==> src/rtl/calendar_pkg.sv <==
// Shared calendar constants: month numbers and Gregorian month lengths.
package calendar_pkg;

    localparam logic [3:0] JAN = 4'd1;
    localparam logic [3:0] FEB = 4'd2;
    localparam logic [3:0] MAR = 4'd3;
    localparam logic [3:0] APR = 4'd4;
    localparam logic [3:0] MAY = 4'd5;
    localparam logic [3:0] JUN = 4'd6;
    localparam logic [3:0] JUL = 4'd7;
    localparam logic [3:0] AUG = 4'd8;
    localparam logic [3:0] SEP = 4'd9;
    localparam logic [3:0] OCT = 4'd10;
    localparam logic [3:0] NOV = 4'd11;
    localparam logic [3:0] DEC = 4'd12;

    localparam int unsigned NUM_GREG_MONTHS = 12;
    localparam int unsigned FEB_LEAP_DAYS   = 29;

    // Entry 0 is January; February holds the common-year length.
    localparam logic [4:0] DIM_TABLE [NUM_GREG_MONTHS] = '{
        5'd31, 5'd28, 5'd31, 5'd30, 5'd31, 5'd30,
        5'd31, 5'd31, 5'd30, 5'd31, 5'd30, 5'd31
    };

endpackage

==> src/rtl/calendar_counter_days_in_month.sv <==
// Combinational days-in-month lookup; February follows `leap` only when LEAP_YEAR_EN is defined.
module days_in_month
    import calendar_pkg::*;
#(
    parameter int DAY_W      = 5,
    parameter int MON_W      = 4,
    parameter int MONTH_DAYS = 0
) (
    input  logic [MON_W-1:0] month,
    input  logic             leap,
    output logic [DAY_W-1:0] dim
);

    if (MONTH_DAYS != 0) begin : g_uniform
        logic unused_inputs;
        assign unused_inputs = ^{month, leap};
        assign dim = DAY_W'(MONTH_DAYS);
    end else begin : g_table
`ifndef LEAP_YEAR_EN
        logic unused_leap;
        assign unused_leap = leap;
`endif
        // Out-of-range months yield 0 so any load check against them fails.
        always_comb begin
            dim = '0;
            for (int unsigned i = 0; i < NUM_GREG_MONTHS; i++) begin
                if (month == MON_W'(i + 1)) begin
                    dim = DAY_W'(DIM_TABLE[i[3:0]]);
                end
            end
`ifdef LEAP_YEAR_EN
            if (month == MON_W'(FEB) && leap) begin
                dim = DAY_W'(FEB_LEAP_DAYS);
            end
`endif
        end
    end

endmodule

==> src/rtl/calendar_counter.sv <==
// Day/month calendar counter with validated loads and year carry.
// Optional macro LEAP_YEAR_EN: February length follows the `leap` input.
module calendar_counter
    import calendar_pkg::*;
#(
    parameter int DAY_W      = 5,
    parameter int MON_W      = 4,
    parameter int MONTHS     = 12,
    parameter int MONTH_DAYS = 0,
    localparam int DATA_W    = (DAY_W > MON_W) ? DAY_W : MON_W
) (
    input  logic                   clk,
    input  logic                   clear,
    input  logic                   tick,
    input  logic                   load,
    input  logic                   load_sel,
    input  logic [DATA_W-1:0]      data,
    input  logic                   enable,
    input  logic                   leap,
    output logic [DAY_W-1:0]       day,
    output logic [MON_W-1:0]       month,
    output logic [MON_W+DAY_W-1:0] databus,
    output logic                   year_carry,
    output logic                   load_err
);

    localparam logic [DAY_W-1:0] DAY_ONE  = DAY_W'(1);
    localparam logic [MON_W-1:0] MON_ONE  = MON_W'(1);
    localparam logic [MON_W-1:0] MON_LAST = MON_W'(MONTHS);

    logic [DAY_W-1:0] data_day;
    logic [MON_W-1:0] data_mon;
    logic [DAY_W-1:0] dim_cur;
    logic [DAY_W-1:0] dim_new;
    logic [DAY_W-1:0] day_n;
    logic [MON_W-1:0] month_n;
    logic             carry_n;
    logic             err_n;

    assign data_day = data[DAY_W-1:0];
    assign data_mon = data[MON_W-1:0];

    days_in_month #(.DAY_W(DAY_W), .MON_W(MON_W), .MONTH_DAYS(MONTH_DAYS)) u_dim_cur (
        .month (month),
        .leap  (leap),
        .dim   (dim_cur)
    );

    // Length of the month being loaded, for validation and day clamping.
    days_in_month #(.DAY_W(DAY_W), .MON_W(MON_W), .MONTH_DAYS(MONTH_DAYS)) u_dim_new (
        .month (data_mon),
        .leap  (leap),
        .dim   (dim_new)
    );

    always_comb begin
        day_n   = day;
        month_n = month;
        carry_n = 1'b0;
        err_n   = 1'b0;
        if (load) begin
            if (!load_sel) begin
                if (data_day >= DAY_ONE && data_day <= dim_cur) begin
                    day_n = data_day;
                end else begin
                    err_n = 1'b1;
                end
            end else begin
                if (data_mon >= MON_ONE && data_mon <= MON_LAST) begin
                    month_n = data_mon;
                    if (day > dim_new) begin
                        day_n = dim_new;
                    end
                end else begin
                    err_n = 1'b1;
                end
            end
        end else if (tick) begin
            // >= also rolls a stale 29 Feb after leap drops.
            if (day >= dim_cur) begin
                day_n = DAY_ONE;
                if (month == MON_LAST) begin
                    month_n = MON_ONE;
                    carry_n = 1'b1;
                end else begin
                    month_n = month + MON_ONE;
                end
            end else begin
                day_n = day + DAY_ONE;
            end
        end
    end

    always_ff @(posedge clk or posedge clear) begin
        if (clear) begin
            day        <= DAY_ONE;
            month      <= MON_ONE;
            year_carry <= 1'b0;
            load_err   <= 1'b0;
        end else begin
            day        <= day_n;
            month      <= month_n;
            year_carry <= carry_n;
            load_err   <= err_n;
        end
    end

    assign databus = {month, day} & {(MON_W + DAY_W){enable}};

endmodule

==> config.mk <==
export PLATFORM = ihp-sg13g2
export DESIGN_NAME = calendar_counter
export DESIGN_NICKNAME = d
export VERILOG_FILES = /design/src/rtl/calendar_pkg.sv /design/src/rtl/calendar_counter_days_in_month.sv /design/src/rtl/calendar_counter.sv
export SDC_FILE = /design/constraint.sdc
export NUM_CORES = 1
export LEC_CHECK = 0
export CAP_MARGIN = 20
export CORE_AREA = 25 25 88 91
export CTS_CLUSTER_DIAMETER = 80
export DETAILED_ROUTE_END_ITERATION = 16
export DIE_AREA = 0 0 113 116
export DONT_BUFFER_PORTS = 1
export PLACE_DENSITY = 0.73
export SYNTH_ARGS = -nofsm -noshare
export SYNTH_HDL_FRONTEND = slang
export SYNTH_SLANG_ARGS = --single-unit
==> constraint.sdc <==
create_clock -name clk -period 4.2 [get_ports clk]
set_clock_uncertainty 0.1 [all_clocks]
set_input_delay 0 -clock clk [delete_from_list [all_inputs] [get_ports clk]]
set_output_delay 0 -clock clk [all_outputs]
set_load 0.01 [all_outputs]
==> ihp-sg13g2_excerpts/config.mk <==
# Excerpt of ihp-sg13g2/config.mk
# A value set with ?= is a default, which the design's own settings replace.
export DONT_USE_CELLS += \
sg13g2_lgcp_1 \
sg13g2_sighold \
sg13g2_slgcp_1 \
sg13g2_dfrbp_2
export CORE_MARGIN ?= 17.5
export PLACE_DENSITY ?= 0.65
export MIN_ROUTING_LAYER    ?= Metal2
export MAX_ROUTING_LAYER    ?= Metal5
==> ihp-sg13g2_excerpts/tech.lef <==
# Excerpt of ihp-sg13g2/lef/sg13g2_tech.lef
LAYER Metal1
  TYPE ROUTING ;
  DIRECTION HORIZONTAL ;
  PITCH 0.42 ;
  WIDTH 0.16 ;
END Metal1
LAYER Metal2
  TYPE ROUTING ;
  DIRECTION VERTICAL ;
  PITCH 0.48 ;
  WIDTH 0.20 ;
END Metal2
LAYER Metal3
  TYPE ROUTING ;
  DIRECTION HORIZONTAL ;
  PITCH 0.42 ;
  WIDTH 0.20 ;
END Metal3
LAYER Metal4
  TYPE ROUTING ;
  DIRECTION VERTICAL ;
  PITCH 0.48 ;
  WIDTH 0.20 ;
END Metal4
LAYER Metal5
  TYPE ROUTING ;
  DIRECTION HORIZONTAL ;
  PITCH 0.42 ;
  WIDTH 0.20 ;
END Metal5
# Excerpt of ihp-sg13g2/lef/sg13g2_stdcell.lef
SITE CoreSite
  CLASS CORE ;
  SIZE 0.48 BY 3.78 ;
END CoreSite
==> ihp-sg13g2_excerpts/setRC.tcl <==
# Excerpt of ihp-sg13g2/setRC.tcl
# kohm/um and pF/um, for estimates until the routed wires are extracted.
set_layer_rc -layer Metal2 -resistance 2.53519E-03 -capacitance 1.69121E-04
set_layer_rc -layer Metal3 -resistance 1.54329E-03 -capacitance 1.82832E-04
set_layer_rc -layer Metal4 -resistance 6.31424E-04 -capacitance 1.66454E-04
set_layer_rc -layer Metal5 -resistance 6.84051E-04 -capacitance 8.57431E-05
set_wire_rc -signal -resistance 2.07259E-03 -capacitance 1.73072E-04
set_wire_rc -clock -resistance 2.48603E-03 -capacitance 1.44812E-04
==> ihp-sg13g2_excerpts/cells.lib <==
/* An excerpt, not the whole library; the values are those that the flow read. It holds, for a
   selection of cell families, the type with the most instances after synthesis (run 1). It also
   covers part of the worst setup path after synthesis (run 1). Delay tables are given for some arcs
   of that path, cut to the rows and columns near its slews and loads. Where several tables fit an
   arc's edges, the slowest sets its delay; tables that set no delay on this path are left out. The
   other tables are samples, cut to their first index points. Everything else is left out. */
/* ihp-sg13g2/lib/sg13g2_stdcell_typ_1p20V_25C.lib */
library (sg13g2_stdcell_typ_1p20V_25C) {
  delay_model : table_lookup;
  capacitive_load_unit (1,pf);
  leakage_power_unit : "1pW";
  time_unit : "1ns";
  voltage_unit : "1V";
  input_threshold_pct_fall : 50;
  input_threshold_pct_rise : 50;
  nom_temperature : 25;
  nom_voltage : 1.2;
  output_threshold_pct_fall : 50;
  output_threshold_pct_rise : 50;
  slew_lower_threshold_pct_fall : 20;
  slew_lower_threshold_pct_rise : 20;
  slew_upper_threshold_pct_fall : 80;
  slew_upper_threshold_pct_rise : 80;
  operating_conditions (sg13g2_stdcell_typ_1p20V_25C) {
    process : 1;
    temperature : 25;
    voltage : 1.2;
  }
  power_lut_template (POWER_7x7ds1) {
    variable_1 : input_transition_time;
    variable_2 : total_output_net_capacitance;
  }
  lu_table_template (TIMING_DELAY_7x7ds1) {
    variable_1 : input_net_transition;
    variable_2 : total_output_net_capacitance;
  }
  cell (sg13g2_a21o_1) {
    area : 12.7008;
    pin (X) {
      direction : "output";
      function : "((A1*A2)+B1)";
      timing () {
        related_pin : "B1";
        timing_sense : positive_unate;
        timing_type : combinational;
        when : "(A1 * !A2)";
        cell_fall (TIMING_DELAY_7x7ds1) {
          index_1 ("0.0186, 0.0966");
          index_2 ("0.001, 0.0234");
          values ( \
            "0.0901402, 0.154753", \
            "0.12255, 0.187535" \
          );
        }
      }
    }
    pin (A1) {
      direction : "input";
      capacitance : 0.00271758;
      rise_capacitance : 0.00270998;
      fall_capacitance : 0.00272519;
    }
    pin (A2) {
      direction : "input";
      capacitance : 0.00280734;
      rise_capacitance : 0.00285139;
      fall_capacitance : 0.00276328;
    }
    pin (B1) {
      direction : "input";
      capacitance : 0.00263163;
      rise_capacitance : 0.00269596;
      fall_capacitance : 0.00256731;
    }
  }
  cell (sg13g2_a21oi_1) {
    area : 9.072;
    cell_leakage_power : 114.477;
    pin (Y) {
      direction : "output";
      function : "!((A1*A2)+B1)";
      internal_power () {
        related_pin : "B1";
        rise_power (POWER_7x7ds1) {
          index_1 ("0.0186, 0.0966");
          index_2 ("0.001, 0.0234, 0.039");
          values ( \
            "0.00220478, 0.00264468, 0.0026041", \
            "0.00214634, 0.00240001, 0.00244723" \
          );
        }
      }
    }
    pin (A1) {
      direction : "input";
      capacitance : 0.00301392;
      rise_capacitance : 0.00298592;
      fall_capacitance : 0.00304192;
    }
    pin (A2) {
      direction : "input";
      capacitance : 0.00304949;
      rise_capacitance : 0.00309582;
      fall_capacitance : 0.00300316;
    }
    pin (B1) {
      direction : "input";
      capacitance : 0.00287829;
      rise_capacitance : 0.0029488;
      fall_capacitance : 0.00280779;
    }
  }
  cell (sg13g2_and2_1) {
    area : 9.072;
    cell_leakage_power : 137.61;
    pin (X) {
      direction : "output";
      function : "(A*B)";
    }
    pin (A) {
      direction : "input";
      capacitance : 0.00254256;
      rise_capacitance : 0.00254437;
      fall_capacitance : 0.00254074;
    }
    pin (B) {
      direction : "input";
      capacitance : 0.00253612;
      rise_capacitance : 0.0025895;
      fall_capacitance : 0.00248274;
    }
  }
  cell (sg13g2_buf_4) {
    area : 14.5152;
    pin (X) {
      direction : "output";
      function : "A";
      timing () {
        related_pin : "A";
        timing_sense : positive_unate;
        timing_type : combinational;
        cell_fall (TIMING_DELAY_7x7ds1) {
          index_1 ("0.0186, 0.0966");
          index_2 ("0.001, 0.0936, 0.156");
          values ( \
            "0.0624446, 0.126646, 0.162059", \
            "0.0998451, 0.165055, 0.200625" \
          );
        }
      }
    }
    pin (A) {
      direction : "input";
      capacitance : 0.00370215;
      rise_capacitance : 0.0038592;
      fall_capacitance : 0.00354511;
    }
  }
  cell (sg13g2_dfrbpq_1) {
    area : 48.9888;
    pin (Q) {
      direction : "output";
      function : "IQ";
      timing () {
        related_pin : "CLK";
        timing_sense : non_unate;
        timing_type : rising_edge;
        cell_fall (TIMING_DELAY_7x7ds1) {
          index_1 ("0.0186, 0.0966");
          index_2 ("0.001, 0.0234");
          values ( \
            "0.154285, 0.209118", \
            "0.191894, 0.246853" \
          );
        }
      }
    }
    pin (CLK) {
      direction : "input";
      capacitance : 0.00276968;
      rise_capacitance : 0.00296935;
      fall_capacitance : 0.00253673;
    }
    pin (D) {
      direction : "input";
      capacitance : 0.00141962;
      rise_capacitance : 0.00140953;
      fall_capacitance : 0.00142972;
    }
    pin (RESET_B) {
      direction : "input";
      capacitance : 0.00508666;
      rise_capacitance : 0.00509659;
      fall_capacitance : 0.00507838;
    }
    ff (IQ,IQN) {
      clear : "RESET_B'";
      clocked_on : "CLK";
      next_state : "D";
    }
  }
  cell (sg13g2_mux2_1) {
    area : 18.144;
    pin (X) {
      direction : "output";
      function : "(!S*A0)+(S*A1)";
      timing () {
        related_pin : "S";
        timing_sense : negative_unate;
        timing_type : combinational;
        when : "(A0 * !A1)";
        cell_fall (TIMING_DELAY_7x7ds1) {
          index_1 ("0.0186, 0.0966");
          index_2 ("0.001, 0.0234");
          values ( \
            "0.138607, 0.204684", \
            "0.171992, 0.237997" \
          );
        }
      }
    }
    pin (A0) {
      direction : "input";
      capacitance : 0.00278055;
      rise_capacitance : 0.00282301;
      fall_capacitance : 0.00273808;
    }
    pin (A1) {
      direction : "input";
      capacitance : 0.00288461;
      rise_capacitance : 0.0029269;
      fall_capacitance : 0.00284232;
    }
    pin (S) {
      direction : "input";
      capacitance : 0.00505031;
      rise_capacitance : 0.00509659;
      fall_capacitance : 0.00500403;
    }
  }
  cell (sg13g2_nand2_1) {
    area : 7.2576;
    cell_leakage_power : 81.2456;
    pin (Y) {
      direction : "output";
      function : "!(A*B)";
    }
    pin (A) {
      direction : "input";
      capacitance : 0.00288593;
      rise_capacitance : 0.00292764;
      fall_capacitance : 0.00284422;
    }
    pin (B) {
      direction : "input";
      capacitance : 0.00297812;
      rise_capacitance : 0.00309603;
      fall_capacitance : 0.0028602;
    }
  }
  cell (sg13g2_nand4_1) {
    area : 10.8864;
    pin (Y) {
      direction : "output";
      function : "!(A*B*C*D)";
      timing () {
        related_pin : "A";
        timing_sense : negative_unate;
        timing_type : combinational;
        cell_fall (TIMING_DELAY_7x7ds1) {
          index_1 ("0.0186, 0.0966, 0.174");
          index_2 ("0.001, 0.0234");
          values ( \
            "0.0571422, 0.23621", \
            "0.0832838, 0.269501", \
            "0.101703, 0.302745" \
          );
        }
      }
    }
    pin (A) {
      direction : "input";
      capacitance : 0.00287103;
      rise_capacitance : 0.00290247;
      fall_capacitance : 0.00283958;
    }
    pin (B) {
      direction : "input";
      capacitance : 0.00301034;
      rise_capacitance : 0.00310698;
      fall_capacitance : 0.00291369;
    }
    pin (C) {
      direction : "input";
      capacitance : 0.00302907;
      rise_capacitance : 0.00313842;
      fall_capacitance : 0.00291972;
    }
    pin (D) {
      direction : "input";
      capacitance : 0.00299934;
      rise_capacitance : 0.00312127;
      fall_capacitance : 0.00287742;
    }
  }
  cell (sg13g2_nor2_1) {
    area : 7.2576;
    cell_leakage_power : 82.9235;
    pin (Y) {
      direction : "output";
      function : "!(A+B)";
    }
    pin (A) {
      direction : "input";
      capacitance : 0.00304068;
      rise_capacitance : 0.00301218;
      fall_capacitance : 0.00306918;
    }
    pin (B) {
      direction : "input";
      capacitance : 0.00291906;
      rise_capacitance : 0.00299277;
      fall_capacitance : 0.00284534;
    }
  }
  cell (sg13g2_nor2b_1) {
    area : 9.072;
    pin (Y) {
      direction : "output";
      function : "!(A+!B_N)";
      timing () {
        related_pin : "A";
        timing_sense : negative_unate;
        timing_type : combinational;
        cell_rise (TIMING_DELAY_7x7ds1) {
          index_1 ("0.0186, 0.0966, 0.174");
          index_2 ("0.001, 0.0234");
          values ( \
            "0.035322, 0.168088", \
            "0.0582541, 0.20336", \
            "0.0706163, 0.236802" \
          );
        }
      }
    }
    pin (A) {
      direction : "input";
      capacitance : 0.00292348;
      rise_capacitance : 0.00299738;
      fall_capacitance : 0.00284958;
    }
    pin (B_N) {
      direction : "input";
      capacitance : 0.00226593;
      rise_capacitance : 0.00229613;
      fall_capacitance : 0.00223574;
    }
  }
  cell (sg13g2_o21ai_1) {
    area : 9.072;
    cell_leakage_power : 126.64;
    pin (Y) {
      direction : "output";
      function : "!((A1+A2)*B1)";
      timing () {
        related_pin : "B1";
        timing_sense : negative_unate;
        timing_type : combinational;
        when : "(!A1 * A2)";
        cell_rise (TIMING_DELAY_7x7ds1) {
          index_1 ("0.0186, 0.0966");
          index_2 ("0.001, 0.0234, 0.039");
          values ( \
            "0.0262113, 0.103863, 0.156151", \
            "0.049992, 0.147256, 0.200681" \
          );
        }
      }
      internal_power () {
        related_pin : "B1";
        rise_power (POWER_7x7ds1) {
          index_1 ("0.0186, 0.0966, 0.174");
          index_2 ("0.001, 0.0234, 0.039");
          values ( \
            "0.00172614, 0.00224959, 0.00224182", \
            "0.00156982, 0.00200902, 0.00204874", \
            "0.00172095, 0.00186158, 0.00200056" \
          );
        }
      }
    }
    pin (A1) {
      direction : "input";
      capacitance : 0.00337155;
      rise_capacitance : 0.00346418;
      fall_capacitance : 0.00327892;
    }
    pin (A2) {
      direction : "input";
      capacitance : 0.0033406;
      rise_capacitance : 0.00352754;
      fall_capacitance : 0.00315366;
    }
    pin (B1) {
      direction : "input";
      capacitance : 0.00320963;
      rise_capacitance : 0.00329962;
      fall_capacitance : 0.00311964;
    }
  }
}
; Use of the excerpt's cells after synthesis (run 1)
[synth_cells_by_type]
columns = lib_cell, count, area_um2
row1 = o21ai_1, 20, 181.4
row2 = nand2_1, 14, 101.6
row3 = a21oi_1, 13, 117.9
row4 = and2_1, 13, 117.9
row5 = nor2_1, 13, 94.3
row6 = dfrbpq_1, 11, 538.9
row7 = nor2b_1, 11, 99.8
row8 = a21o_1, 7, 88.9
row9 = nand4_1, 4, 43.5
row10 = mux2_1, 3, 54.4
row11 = buf_4, 3, 43.5
row12 = other types (14), 43, 455.3
row13 = total, 155, 1937.7

; Worst setup path after synthesis (run 1), arc by arc
; Ideal clock, no wire load.
[synth_launch]
kind = register to register
launch_clk_at_ns = 0.0000
[synth_arcs]
columns = lib_cell, pins, edges, input_transition_ns, fanout, output_load_pF, cell_delay_ns
row1 = dfrbpq_1, CLK to Q, rise to fall, 0.0000, 2, 0.0126, 0.1736
row2 = buf_2, A to X, fall to fall, 0.0477, 9, 0.0252, 0.1073
row3 = nor2b_1, A to Y, fall to rise, 0.0513, 2, 0.0086, 0.0915
row4 = mux2_1, S to X, rise to fall, 0.0933, 1, 0.0031, 0.1768
row5 = o21ai_1, B1 to Y, fall to rise, 0.0364, 2, 0.0054, 0.0478
row6 = a21o_1, A2 to X, rise to rise, 0.0964, 1, 0.0029, 0.1239
row7 = nand4_1, A to Y, rise to fall, 0.0290, 1, 0.0036, 0.0811
row8 = buf_4, A to X, fall to fall, 0.0825, 10, 0.0301, 0.1135
row9 = a21o_1, B1 to X, fall to fall, 0.0393, 1, 0.0028, 0.1038
row10 = a21o_1, A2 to X, fall to fall, 0.0274, 1, 0.0014, 0.1053
[synth_path_end]
arrival_ns = 1.1247
t_required_ns = 3.9810
setup_slack_ns = 2.8563

==> reports/metrics.cfg, run 1 <==
[run_status]
outcome = finished, final reports clean

[drt]
routed_wl_um = 4550
drtIter0Drc = 147
drtPass1Iterations = 4
drc = 0
ant_nets = 0
wire_per_inst_um = 27.2
viasPerCell = 7.13
vias = 1190

[yosys]
synth_seq_cells = 11
ys_seq_area_share_pct = 27.8
yosysTopAreaCellShare_pct = 27.8
syn_avg_cell_area_um2 = 12.5
ys.warnings.count = 1
synthCells = 155
ys_top_cells_by_count = o21ai_1 (20), nand2_1 (14), a21oi_1 (13), and2_1 (13), nor2_1 (13)
yosysTopAreaCell = dfrbpq_1
synthesis.nets = 167
synth_ff_type = dfrbpq_1
synth.distinct_cells = 25
synth_area_leaders = dfrbpq_1 (28%), o21ai_1 (9.4%), a21oi_1 (6.1%)
synth_most_common_cell = o21ai_1
synth_area_mm2 = 0.00194

[global_routing]
grt_pass1_wl_um = 7340
grt_max_degree = 15
grt_pass1_vias = 1139
grt_overflow_total = 0
gr-usage-all-layers_pct = 4.79
antenna_found_initial = 0

[critical_path]
cp_cell_sequence = buf_1 -> nor2_1 -> nand3b_1 -> nand4_1 -> a21o_1 -> nand4_1 -> buf_1 -> a21o_1 -> a21o_1
cp.arrival_ps = 1640
critical_path_class = reg -> reg
cp_common_cell = a21o_1
cp_max_fo = 8
critPathSlowestCell = dfrbpq_1
r2r_setup_slack_ps = 2510
cp_data_required_time_ps = 4150
crit_path_max_incr_delay_ps = 300
start_kind = flip-flop
end_kind = flip-flop

[clock_network]
tritoncts = built
clock_path_buffers = 2
h-tree-depth = 1
ctsRootBufferMaster = buf_2
cts_sinks = 11
cts.clk_slew.worst_paths_ps = 60
clk_latency_ps = 160
postCtsSetupBuffers = 0
cts_buffers = 3
postCtsResizedCells = 0
cts_hold_buf = 7

[floorplanning]
io_pins = 32
die_width_um = 113
core-area_mm2 = 0.00401
tap_cells = 0
initial_utilization_pct = 48.3
die_h_um = 116
num_rows = 17
dieArea_mm2 = 0.0131

[power_and_ir_drop]
power.density_mw_per_mm2 = 244
total_power_mw = 0.496
p_leak_nw = 130
vdd_drop_max_uv = 795

[timing]
finalSetupViolCount = 0
drv_fanout = 0
period_share_pct = 40.2
finalSetupTns_ps = 0
rsz0062_at_grt = false
fin_ws_ps = 2510
min_period_ps = 1690
finalMaxSlewViolations = 0
tightest_slew_ps = 326
max_freq_mhz = 593
finalHoldViolations = 0
slew_headroom_pct = 87.0

[min_path]
min_path_type = in -> reg

[placement]
place_inst = 153
gp_congestion = 0.524
hpwl_um = 3530
dpl_worst_slack_ps = 2550
io_buffers = 0

[final_layout]
multi_input_area_mm2 = 0.00123
antenna_cells = 0
nFillCells = 248
final_util_pct = 50.7
drive_gt1_share_pct = 2.99
seqCellArea_um2 = 539
instances_no_fill = 167
final_nets = 180
syn2layout_area_growth_pct = 4.96

[job]
maxCapViolCount = 0

==> final timing paths <==
| path | to | cells past startpoint | startpoint |
|---|---|---|---|
| worst max register to register | day[4] | 9 | month[2] |
| min in group asynchronous | day[2] | 2 | clear |
| worst max-delay path | day[4] | 9 | month[2] |
| max in group asynchronous | day[1] | 3 | clear |
| worst min-delay path | day[0] | 5 | data[0] |
| worst min register to register | year_carry | 1 | month[2] |
==> critical path: cells and delay by family, from the launching register on <==
family | cells | cell delay [ps]
DFF | 1 | 300
AOI/OAI and AO/OA | 3 | 350
and+or+nand+nor | 4 | 470
buffers and inverters | 2 | 350
==> kinds of logic after synthesis <==
kind of cell,Yosys count,synth area share [%]
buf+inv,18,8.80
mux,3,2.81
compound gates,51,27.7
flops,11,27.8
simple gates,72,32.9
==> stage by stage <==
step                      hold slack [ps]  instance area [µm²]
after CTS                          0.0885                 2010
after global routing                 25.9                 2030
after floorplan                     -27.5                 1940
after detailed placement            -10.2                 1870
after global placement              -11.0                 1870
final                                4.70                 2030
==> registers in the layout, indices dropped and copies added, names as in the netlist <==
name and cells:
year_carry 1, day 5, month 4, load_err 1
==> cell type report <==
cell class / count / area share (%)
Multi-Input combinational cell: 126 / 60.4
Sequential cell: 11 / 26.5
Timing Repair Buffer: 16 / 8.83
Inverter: 10 / 2.68
Clock buffer: 3 / 1.34
Clock inverter: 1 / 0.268
==> cells in the final DEF, fill, tap and decap left out <==
cell type / instances
and2_1: 13
a21o_1: 7
nand3_1: 6
buf_1: 9
nor3_1: 4
buf_2: 3
dlygate4sd3_1: 7
o21ai_1: 20
nand3b_1: 1
a22oi_1: 3
a221oi_1: 7
nor2_1: 13
nand4_1: 4
dfrbpq_1: 11
a21oi_1: 13
mux2_1: 3
inv_1: 11
and3_1: 3
nor3_2: 1
a21o_2: 1
or3_1: 1
nor2b_1: 11
or2_1: 1
nand2_1: 14
==> per-layer routing <==
layer | wire length, µm | vias to the layer above | GRT usage [%]
Metal5 | 0 | - | 0
Metal4 | 132 | 0 | 0
Metal3 | 2180 | 33 | 7.59
Metal2 | 2240 | 576 | 12.0
Metal1 | - | 581 | -
==> power breakdown <==
group,internal [mW],switching [mW],total (mW)
registers,0.198,0.0445,0.242
clock network,0.0149,0.0196,0.0347
logic,0.0888,0.131,0.220
No activity file was read; power rests on OpenSTA's default activity.
==> run 2, diff against run 1 <==
==> constraint.sdc (replaced) <==
create_clock -name clk -period 1.59 [get_ports clk]
set_clock_uncertainty 0.1 [all_clocks]
set_input_delay 0 -clock clk [delete_from_list [all_inputs] [get_ports clk]]
set_output_delay 0 -clock clk [all_outputs]
set_load 0.01 [all_outputs]
==> run 2 against run 1 <==
Against the previous run:
- design area increased by 4.0%
- count of clock-buffer cells in the layout unchanged
- routed wire length increased by 1.5%
- non-clock buffer count increased by 8
- total power increased to 2.7 times the previous value
- global-route usage unchanged
- sequential share of layout area decreased by 0.94 points
- sequential power increased to 2.6 times the previous value
- critical path depth unchanged
- die area unchanged
- via count increased by 1.5%
- register-to-register slack got worse by 2400 ps
- largest cell class unchanged
- highest routed layer unchanged
==> reports/metrics.cfg, run 2 (synthesis gave the netlist of run 1 again) <==
[power_and_ir_drop]
total_power_mw = 1.36  ; +170%
p_leak_nw = 126  ; -3.6%
vdd_drop_max_uv = 2700  ; +240%
power.density_mw_per_mm2 = 642  ; +160%

[clock_network]
ctsRootBufferMaster = buf_2
postCtsSetupBuffers = 0  ; unchanged
cts_buffers = 3  ; unchanged
clock_path_buffers = 2  ; unchanged
tritoncts = built
cts.clk_slew.worst_paths_ps = 60  ; about the same
h-tree-depth = 1  ; unchanged
cts_sinks = 11  ; unchanged
clk_latency_ps = 160  ; about the same

[floorplanning]
io_pins = 32  ; unchanged
tap_cells = 0  ; unchanged
num_rows = 17  ; unchanged
core-area_mm2 = 0.00401  ; unchanged
initial_utilization_pct = 48.3  ; unchanged
die_h_um = 116  ; unchanged
die_width_um = 113  ; unchanged
dieArea_mm2 = 0.0131  ; unchanged

[timing]
finalSetupViolCount = 0  ; unchanged
slew_headroom_pct = 86.1  ; -0.89 points
fin_ws_ps = 102  ; -2410 ps
finalSetupTns_ps = 0  ; unchanged
period_share_pct = 93.6  ; +53 points
rsz0062_at_grt = false
finalMaxSlewViolations = 0  ; unchanged
tightest_slew_ps = 348  ; +22.4 ps
min_period_ps = 1490  ; -200 ps
max_freq_mhz = 672  ; +13%
finalHoldViolations = 0  ; unchanged
drv_fanout = 0  ; unchanged

[global_routing]
grt_overflow_total = 0  ; unchanged
grt_pass1_vias = 1124  ; -1.3%
grt_pass1_wl_um = 7270  ; -0.98%
gr-usage-all-layers_pct = 4.79  ; unchanged
grt_max_degree = 15  ; unchanged
antenna_found_initial = 0  ; unchanged

[drt]
ant_nets = 0  ; unchanged
top_layer = Metal4
routed_wl_um = 4620  ; +1.5%
drtIter0Drc = 151  ; +2.7%
drc = 0  ; unchanged
wl_metal3_um = 2230  ; +2.3%
drtPass1Iterations = 4  ; unchanged
metal4_length_um = 201  ; +52%
vias = 1208  ; +1.5%
wire_per_inst_um = 26.4  ; -3.2%
wl_metal2_um = 2190  ; -2.3%
viasPerCell = 6.90  ; -3.1%

[placement]
gp_congestion = 0.526  ; +0.34%
io_buffers = 0  ; unchanged
dpl_cell_area_mm2 = 0.00191  ; +2.3%
dpl_worst_slack_ps = 103  ; -2450 ps
hpwl_um = 3680  ; +4.0%

[critical_path]
cp_data_required_time_ps = 1540  ; -2610 ps
r2r_cells = 9  ; unchanged
cp.arrival_ps = 1430  ; -210 ps
crit_start = month[3]
start_kind = flip-flop
critical_path_class = reg -> reg
reg2reg_from = month[3]
cp_max_fo = 8  ; unchanged
end_kind = flip-flop
r2r-end = day[4]
r2r_setup_slack_ps = 100  ; -2410 ps
endpoint = day[4]

[final_layout]
seqCellArea_um2 = 541  ; +0.34%
final_cell_area_mm2 = 0.00212  ; +4.0%
final_nets = 188  ; +4.4%
nFillCells = 252  ; +1.6%
largest_register = day
layout_commonest_cell = o21ai_1
antenna_cells = 0  ; unchanged
final_util_pct = 52.8  ; +2.0 points
final_cell_mix = o21ai_1 (20), nand2_1 (14), buf_1 (14)
multi_input_area_mm2 = 0.00123  ; unchanged
top_regs = day: 5 flops, month: 4 flops
largest_reg_flops = 5  ; unchanged
drive_gt1_share_pct = 4.57  ; +1.6 points
syn2layout_area_growth_pct = 9.18

[min_path]
min_path_cells = 3  ; -2
min_path_type = in -> reg

[job]
maxCapViolCount = 0  ; unchanged

[run_status]
outcome = finished, final reports clean

[run 2: changes by cell type in the layout (fill, tap and decap cells not counted), sizes merged]
cell and change:
buf +6, dlygate4sd3 +2
[run 2: cell type report]
cell class	instances	area share, %
repair buffers	24	12.2
multi-input cells	126	58.1
flip-flops and latches	11	25.6
clock buffers	3	1.29
clock inverters	1	0.257
inverters	10	2.66
[run 2: how the worst min path moves through the flow]
| stage | slack, ps | from | end |
|---|---|---|---|
| floorplan | -30 | enable | databus[0] |
| global placement | -10 | enable | databus[0] |
| detailed placement | -10 | enable | databus[5] |
| CTS | 3 | load_sel | day[3] |
| global route | 30 | load_sel | day[3] |
| finish | 20 | data[1] | day[1] |
[run 2: where the power goes]
part / total [mW] / switching, mW / internal (mW)
clock: 0.0908 / 0.0512 / 0.0395
sequential: 0.638 / 0.114 / 0.525
combinational: 0.629 / 0.363 / 0.266
[run 2: repair_timing]
action                                  CTS  global route
endpoints found under the setup margin    0             8
hold endpoints to repair                 22             1
gates resized for setup                   0             3
hold buffers                              8             1
[run 2: per-stage QoR]
stage | hold slack, ps | instances
2_1_floorplan | -27.5 | 155
3_5_place_dp | -12.4 | 159
5_1_grt | 27.1 | 175
6_report | 18.5 | 175
3_3_place_gp | -10.9 | 159
4_1_cts | 3.46 | 171
[run 2: metal layers]
layer,up-vias,track usage (%)
Metal5,-,0
Metal4,0,0
Metal3,45,7.92
Metal2,568,11.6
Metal1,595,-
[run 2: worst max-delay path, stage by stage (launching register included)]
cell,delay [ps]
dfrbpq_1,250
buf_1,100
nor2b_1,70
a221oi_1,80
o21ai_1,130
a21o_1,130
nand4_1,120
buf_1,150
a21o_1,140
a21o_1,110
==> run 3, diff against run 2 <==
--- a/config.mk
+++ b/config.mk
@@ -11,7 +11,7 @@
 export DETAILED_ROUTE_END_ITERATION = 16
 export DIE_AREA = 0 0 113 116
 export DONT_BUFFER_PORTS = 1
-export PLACE_DENSITY = 0.73
+export PLACE_DENSITY = 0.66
 export SYNTH_ARGS = -nofsm -noshare
 export SYNTH_HDL_FRONTEND = slang
 export SYNTH_SLANG_ARGS = --single-unit
==> run 3 against run 2 <==
Against the previous run:
- the flow now finishes with violations (hold timing)
- count of clock-buffer cells in the layout is the same
- sequential power is essentially flat
- utilization grew 0.50 points
- worst hold slack lost 22 ps
- design area grew 0.94%
- non-clock buffer count grew 2
- global-route usage grew 0.15 points
- clock power grew 6.5%
- combinational power grew 4.1%
- critical path depth shrank 1
- setup slack is essentially flat
- via count grew 1.8%
- highest routed layer unchanged
==> reports/metrics.cfg, run 3 (synthesis gave the netlist of run 1 again) <==
[run_status]
outcome = finished with violations
violations = hold timing

[timing]
tightest_slew_ps = 300  ; -47.9 ps
finalSetupTns_ps = 0  ; unchanged
finalSetupViolCount = 0  ; unchanged
min_period_ps = 1490  ; +0.308 ps
whs_ps = -3.83  ; -22.4 ps
drv_fanout = 0  ; unchanged
rsz0062_at_grt = false
finalHoldViolations = 1  ; +1
slew_headroom_pct = 88.0  ; +1.9 points
max_freq_mhz = 672  ; about the same
finalMaxSlewViolations = 0  ; unchanged
period_share_pct = 93.6  ; about the same

[drt]
drtIter0Drc = 118  ; -22%
drtPass1Iterations = 6  ; +2
viasPerCell = 6.95  ; +0.67%
metal4_length_um = 246  ; +22%
wire_per_inst_um = 26.5  ; +0.48%
routed_wl_um = 4690  ; +1.6%
wl_metal2_um = 2250  ; +2.6%
drc = 0  ; unchanged
ant_nets = 0  ; unchanged
wl_metal3_um = 2200  ; -1.2%
vias = 1230  ; +1.8%

[final_layout]
final_cell_mix = o21ai_1 (20), buf_1 (17), nand2_1 (14), and2_1 (13), a21oi_1 (13)
layout_commonest_cell = o21ai_1
drive_gt1_share_pct = 6.78  ; +2.2 points
final_cell_area_mm2 = 0.00214  ; +0.94%
largest_register = day
final_nets = 190  ; +1.1%
largest_reg_flops = 5  ; unchanged
syn2layout_area_growth_pct = 10.2
antenna_cells = 0  ; unchanged
instances_no_fill = 177  ; +1.1%
top_regs = day: 5 flops, month: 4 flops

[clock_network]
clk_latency_ps = 160  ; about the same
cts_sinks = 11  ; unchanged
postCtsSetupBuffers = 0  ; unchanged
h-tree-depth = 1  ; unchanged
ctsRootBufferMaster = buf_2
cts_buffers = 3  ; unchanged
cts.clk_slew.worst_paths_ps = 70  ; about the same
tritoncts = built
clock_path_buffers = 2  ; unchanged

[critical_path]
crit_start = month[0]
end_kind = flip-flop
cp_max_fo = 7  ; -1
cp_data_required_time_ps = 1550  ; about the same
reg2reg_from = month[0]
critical_path_class = reg -> reg
start_kind = flip-flop
cp.arrival_ps = 1440  ; about the same

[floorplanning]
initial_utilization_pct = 48.3  ; unchanged
die_width_um = 113  ; unchanged
dieArea_mm2 = 0.0131  ; unchanged
tap_cells = 0  ; unchanged
die_h_um = 116  ; unchanged
core-area_mm2 = 0.00401  ; unchanged
num_rows = 17  ; unchanged
io_pins = 32  ; unchanged

[power_and_ir_drop]
vdd_drop_max_uv = 5440  ; +100%
swShare_pct = 39.0  ; +0.17 points
power_frac_seq_pct = 45.8  ; -1.2 points
switching_power_mw = 0.541  ; +2.6%
clkPwrFrac_pct = 7.0  ; +0.3 points
p_leak_nw = 122  ; -2.7%
p_comb_share_pct = 47.2  ; +0.9 points
internal_power_mw = 0.846  ; +1.9%
power.density_mw_per_mm2 = 650  ; +1.2%

[placement]
dpl_cell_area_mm2 = 0.00193  ; +1.2%
place_inst = 162  ; +1.9%
hpwl_um = 3650  ; -0.74%
io_buffers = 0  ; unchanged
gp_congestion = 0.543  ; +3.3%

[global_routing]
grt_pass1_vias = 1181  ; +5.1%
antenna_found_initial = 0  ; unchanged
grt_pass1_wl_um = 7460  ; +2.6%
grt_overflow_total = 0  ; unchanged
grt_max_degree = 15  ; unchanged
gr-usage-all-layers_pct = 4.94  ; +0.15 points

[min_path]
min_path_type = in -> reg
worstHoldStart = load_sel

[job]
maxCapViolCount = 0  ; unchanged

[run 3: cell types whose count changed in the layout (fill, tap and decap cells not counted), sizes merged]
| cell | change |
|---|---|
| buf | +3 |
| dlygate4sd3 | -1 |
[run 3: routing by layer]
metal,vias to the layer above,track usage (%),share of wire (%)
Metal4,0,0,5.2
Metal5,-,0,0
Metal1,602,-,-
Metal3,54,8.15,47
Metal2,574,12.0,48
[run 3: area by class of cell]
type                    instances  area, µm²
repair buffers                 26        263
flip-flops and latches         11        544
fillers                       259       1870
clock buffers                   3       27.2
inverters                      10       56.2
multi-input cells             126       1240
clock inverters                 1       5.44
[run 3: final timing paths]
check                               to  slack, ps  cells after the start
max in group asynchronous       day[0]        770                      3
worst max register to register  day[4]        100                      8
worst min register to register  day[2]        270                      2
min in group asynchronous       day[3]        320                      2
worst min-delay path            day[2]         -4                      3
worst max-delay path            day[4]        100                      8
[run 3: critical path, cell delays in order, from the launching register on]
cell and delay [ps]:
dfrbpq_2 230, nor2b_1 160, mux2_1 190, o21ai_1 60, a21o_1 140, nand4_1 100
buf_1 160, a21o_1 130, a21o_1 110
[run 3: power by group through the flow]
stage                     Sequential (mW)  Combinational, mW  Clock (mW)
final                               0.636              0.655      0.0967
after global routing                0.650              0.732       0.112
after CTS                           0.630              0.643      0.0994
after detailed placement            0.637              0.615           0
after global placement              0.632              0.603           0
after floorplan                     0.624              0.454           0
[run 3: stage by stage]
stage | hold WS [ps] | utilization (%) | worst slack, ps | power [mW]
3_5_place_dp | -11.7 | 48.2 | 117 | 1.25
6_report | -3.83 | 53.3 | 102 | 1.39
3_3_place_gp | -11.5 | 48.2 | 121 | 1.24
2_1_floorplan | -27.5 | - | 246 | 1.08
5_1_grt | 16.9 | 53.3 | 6.83 | 1.49
4_1_cts | 3.20 | 52.3 | 25.7 | 1.37
[run 3: timing repair]
action,CTS,global route
hold buffers,8,0
endpoints found under the hold margin,22,0
resized for setup,0,6
setup endpoints to repair,0,8
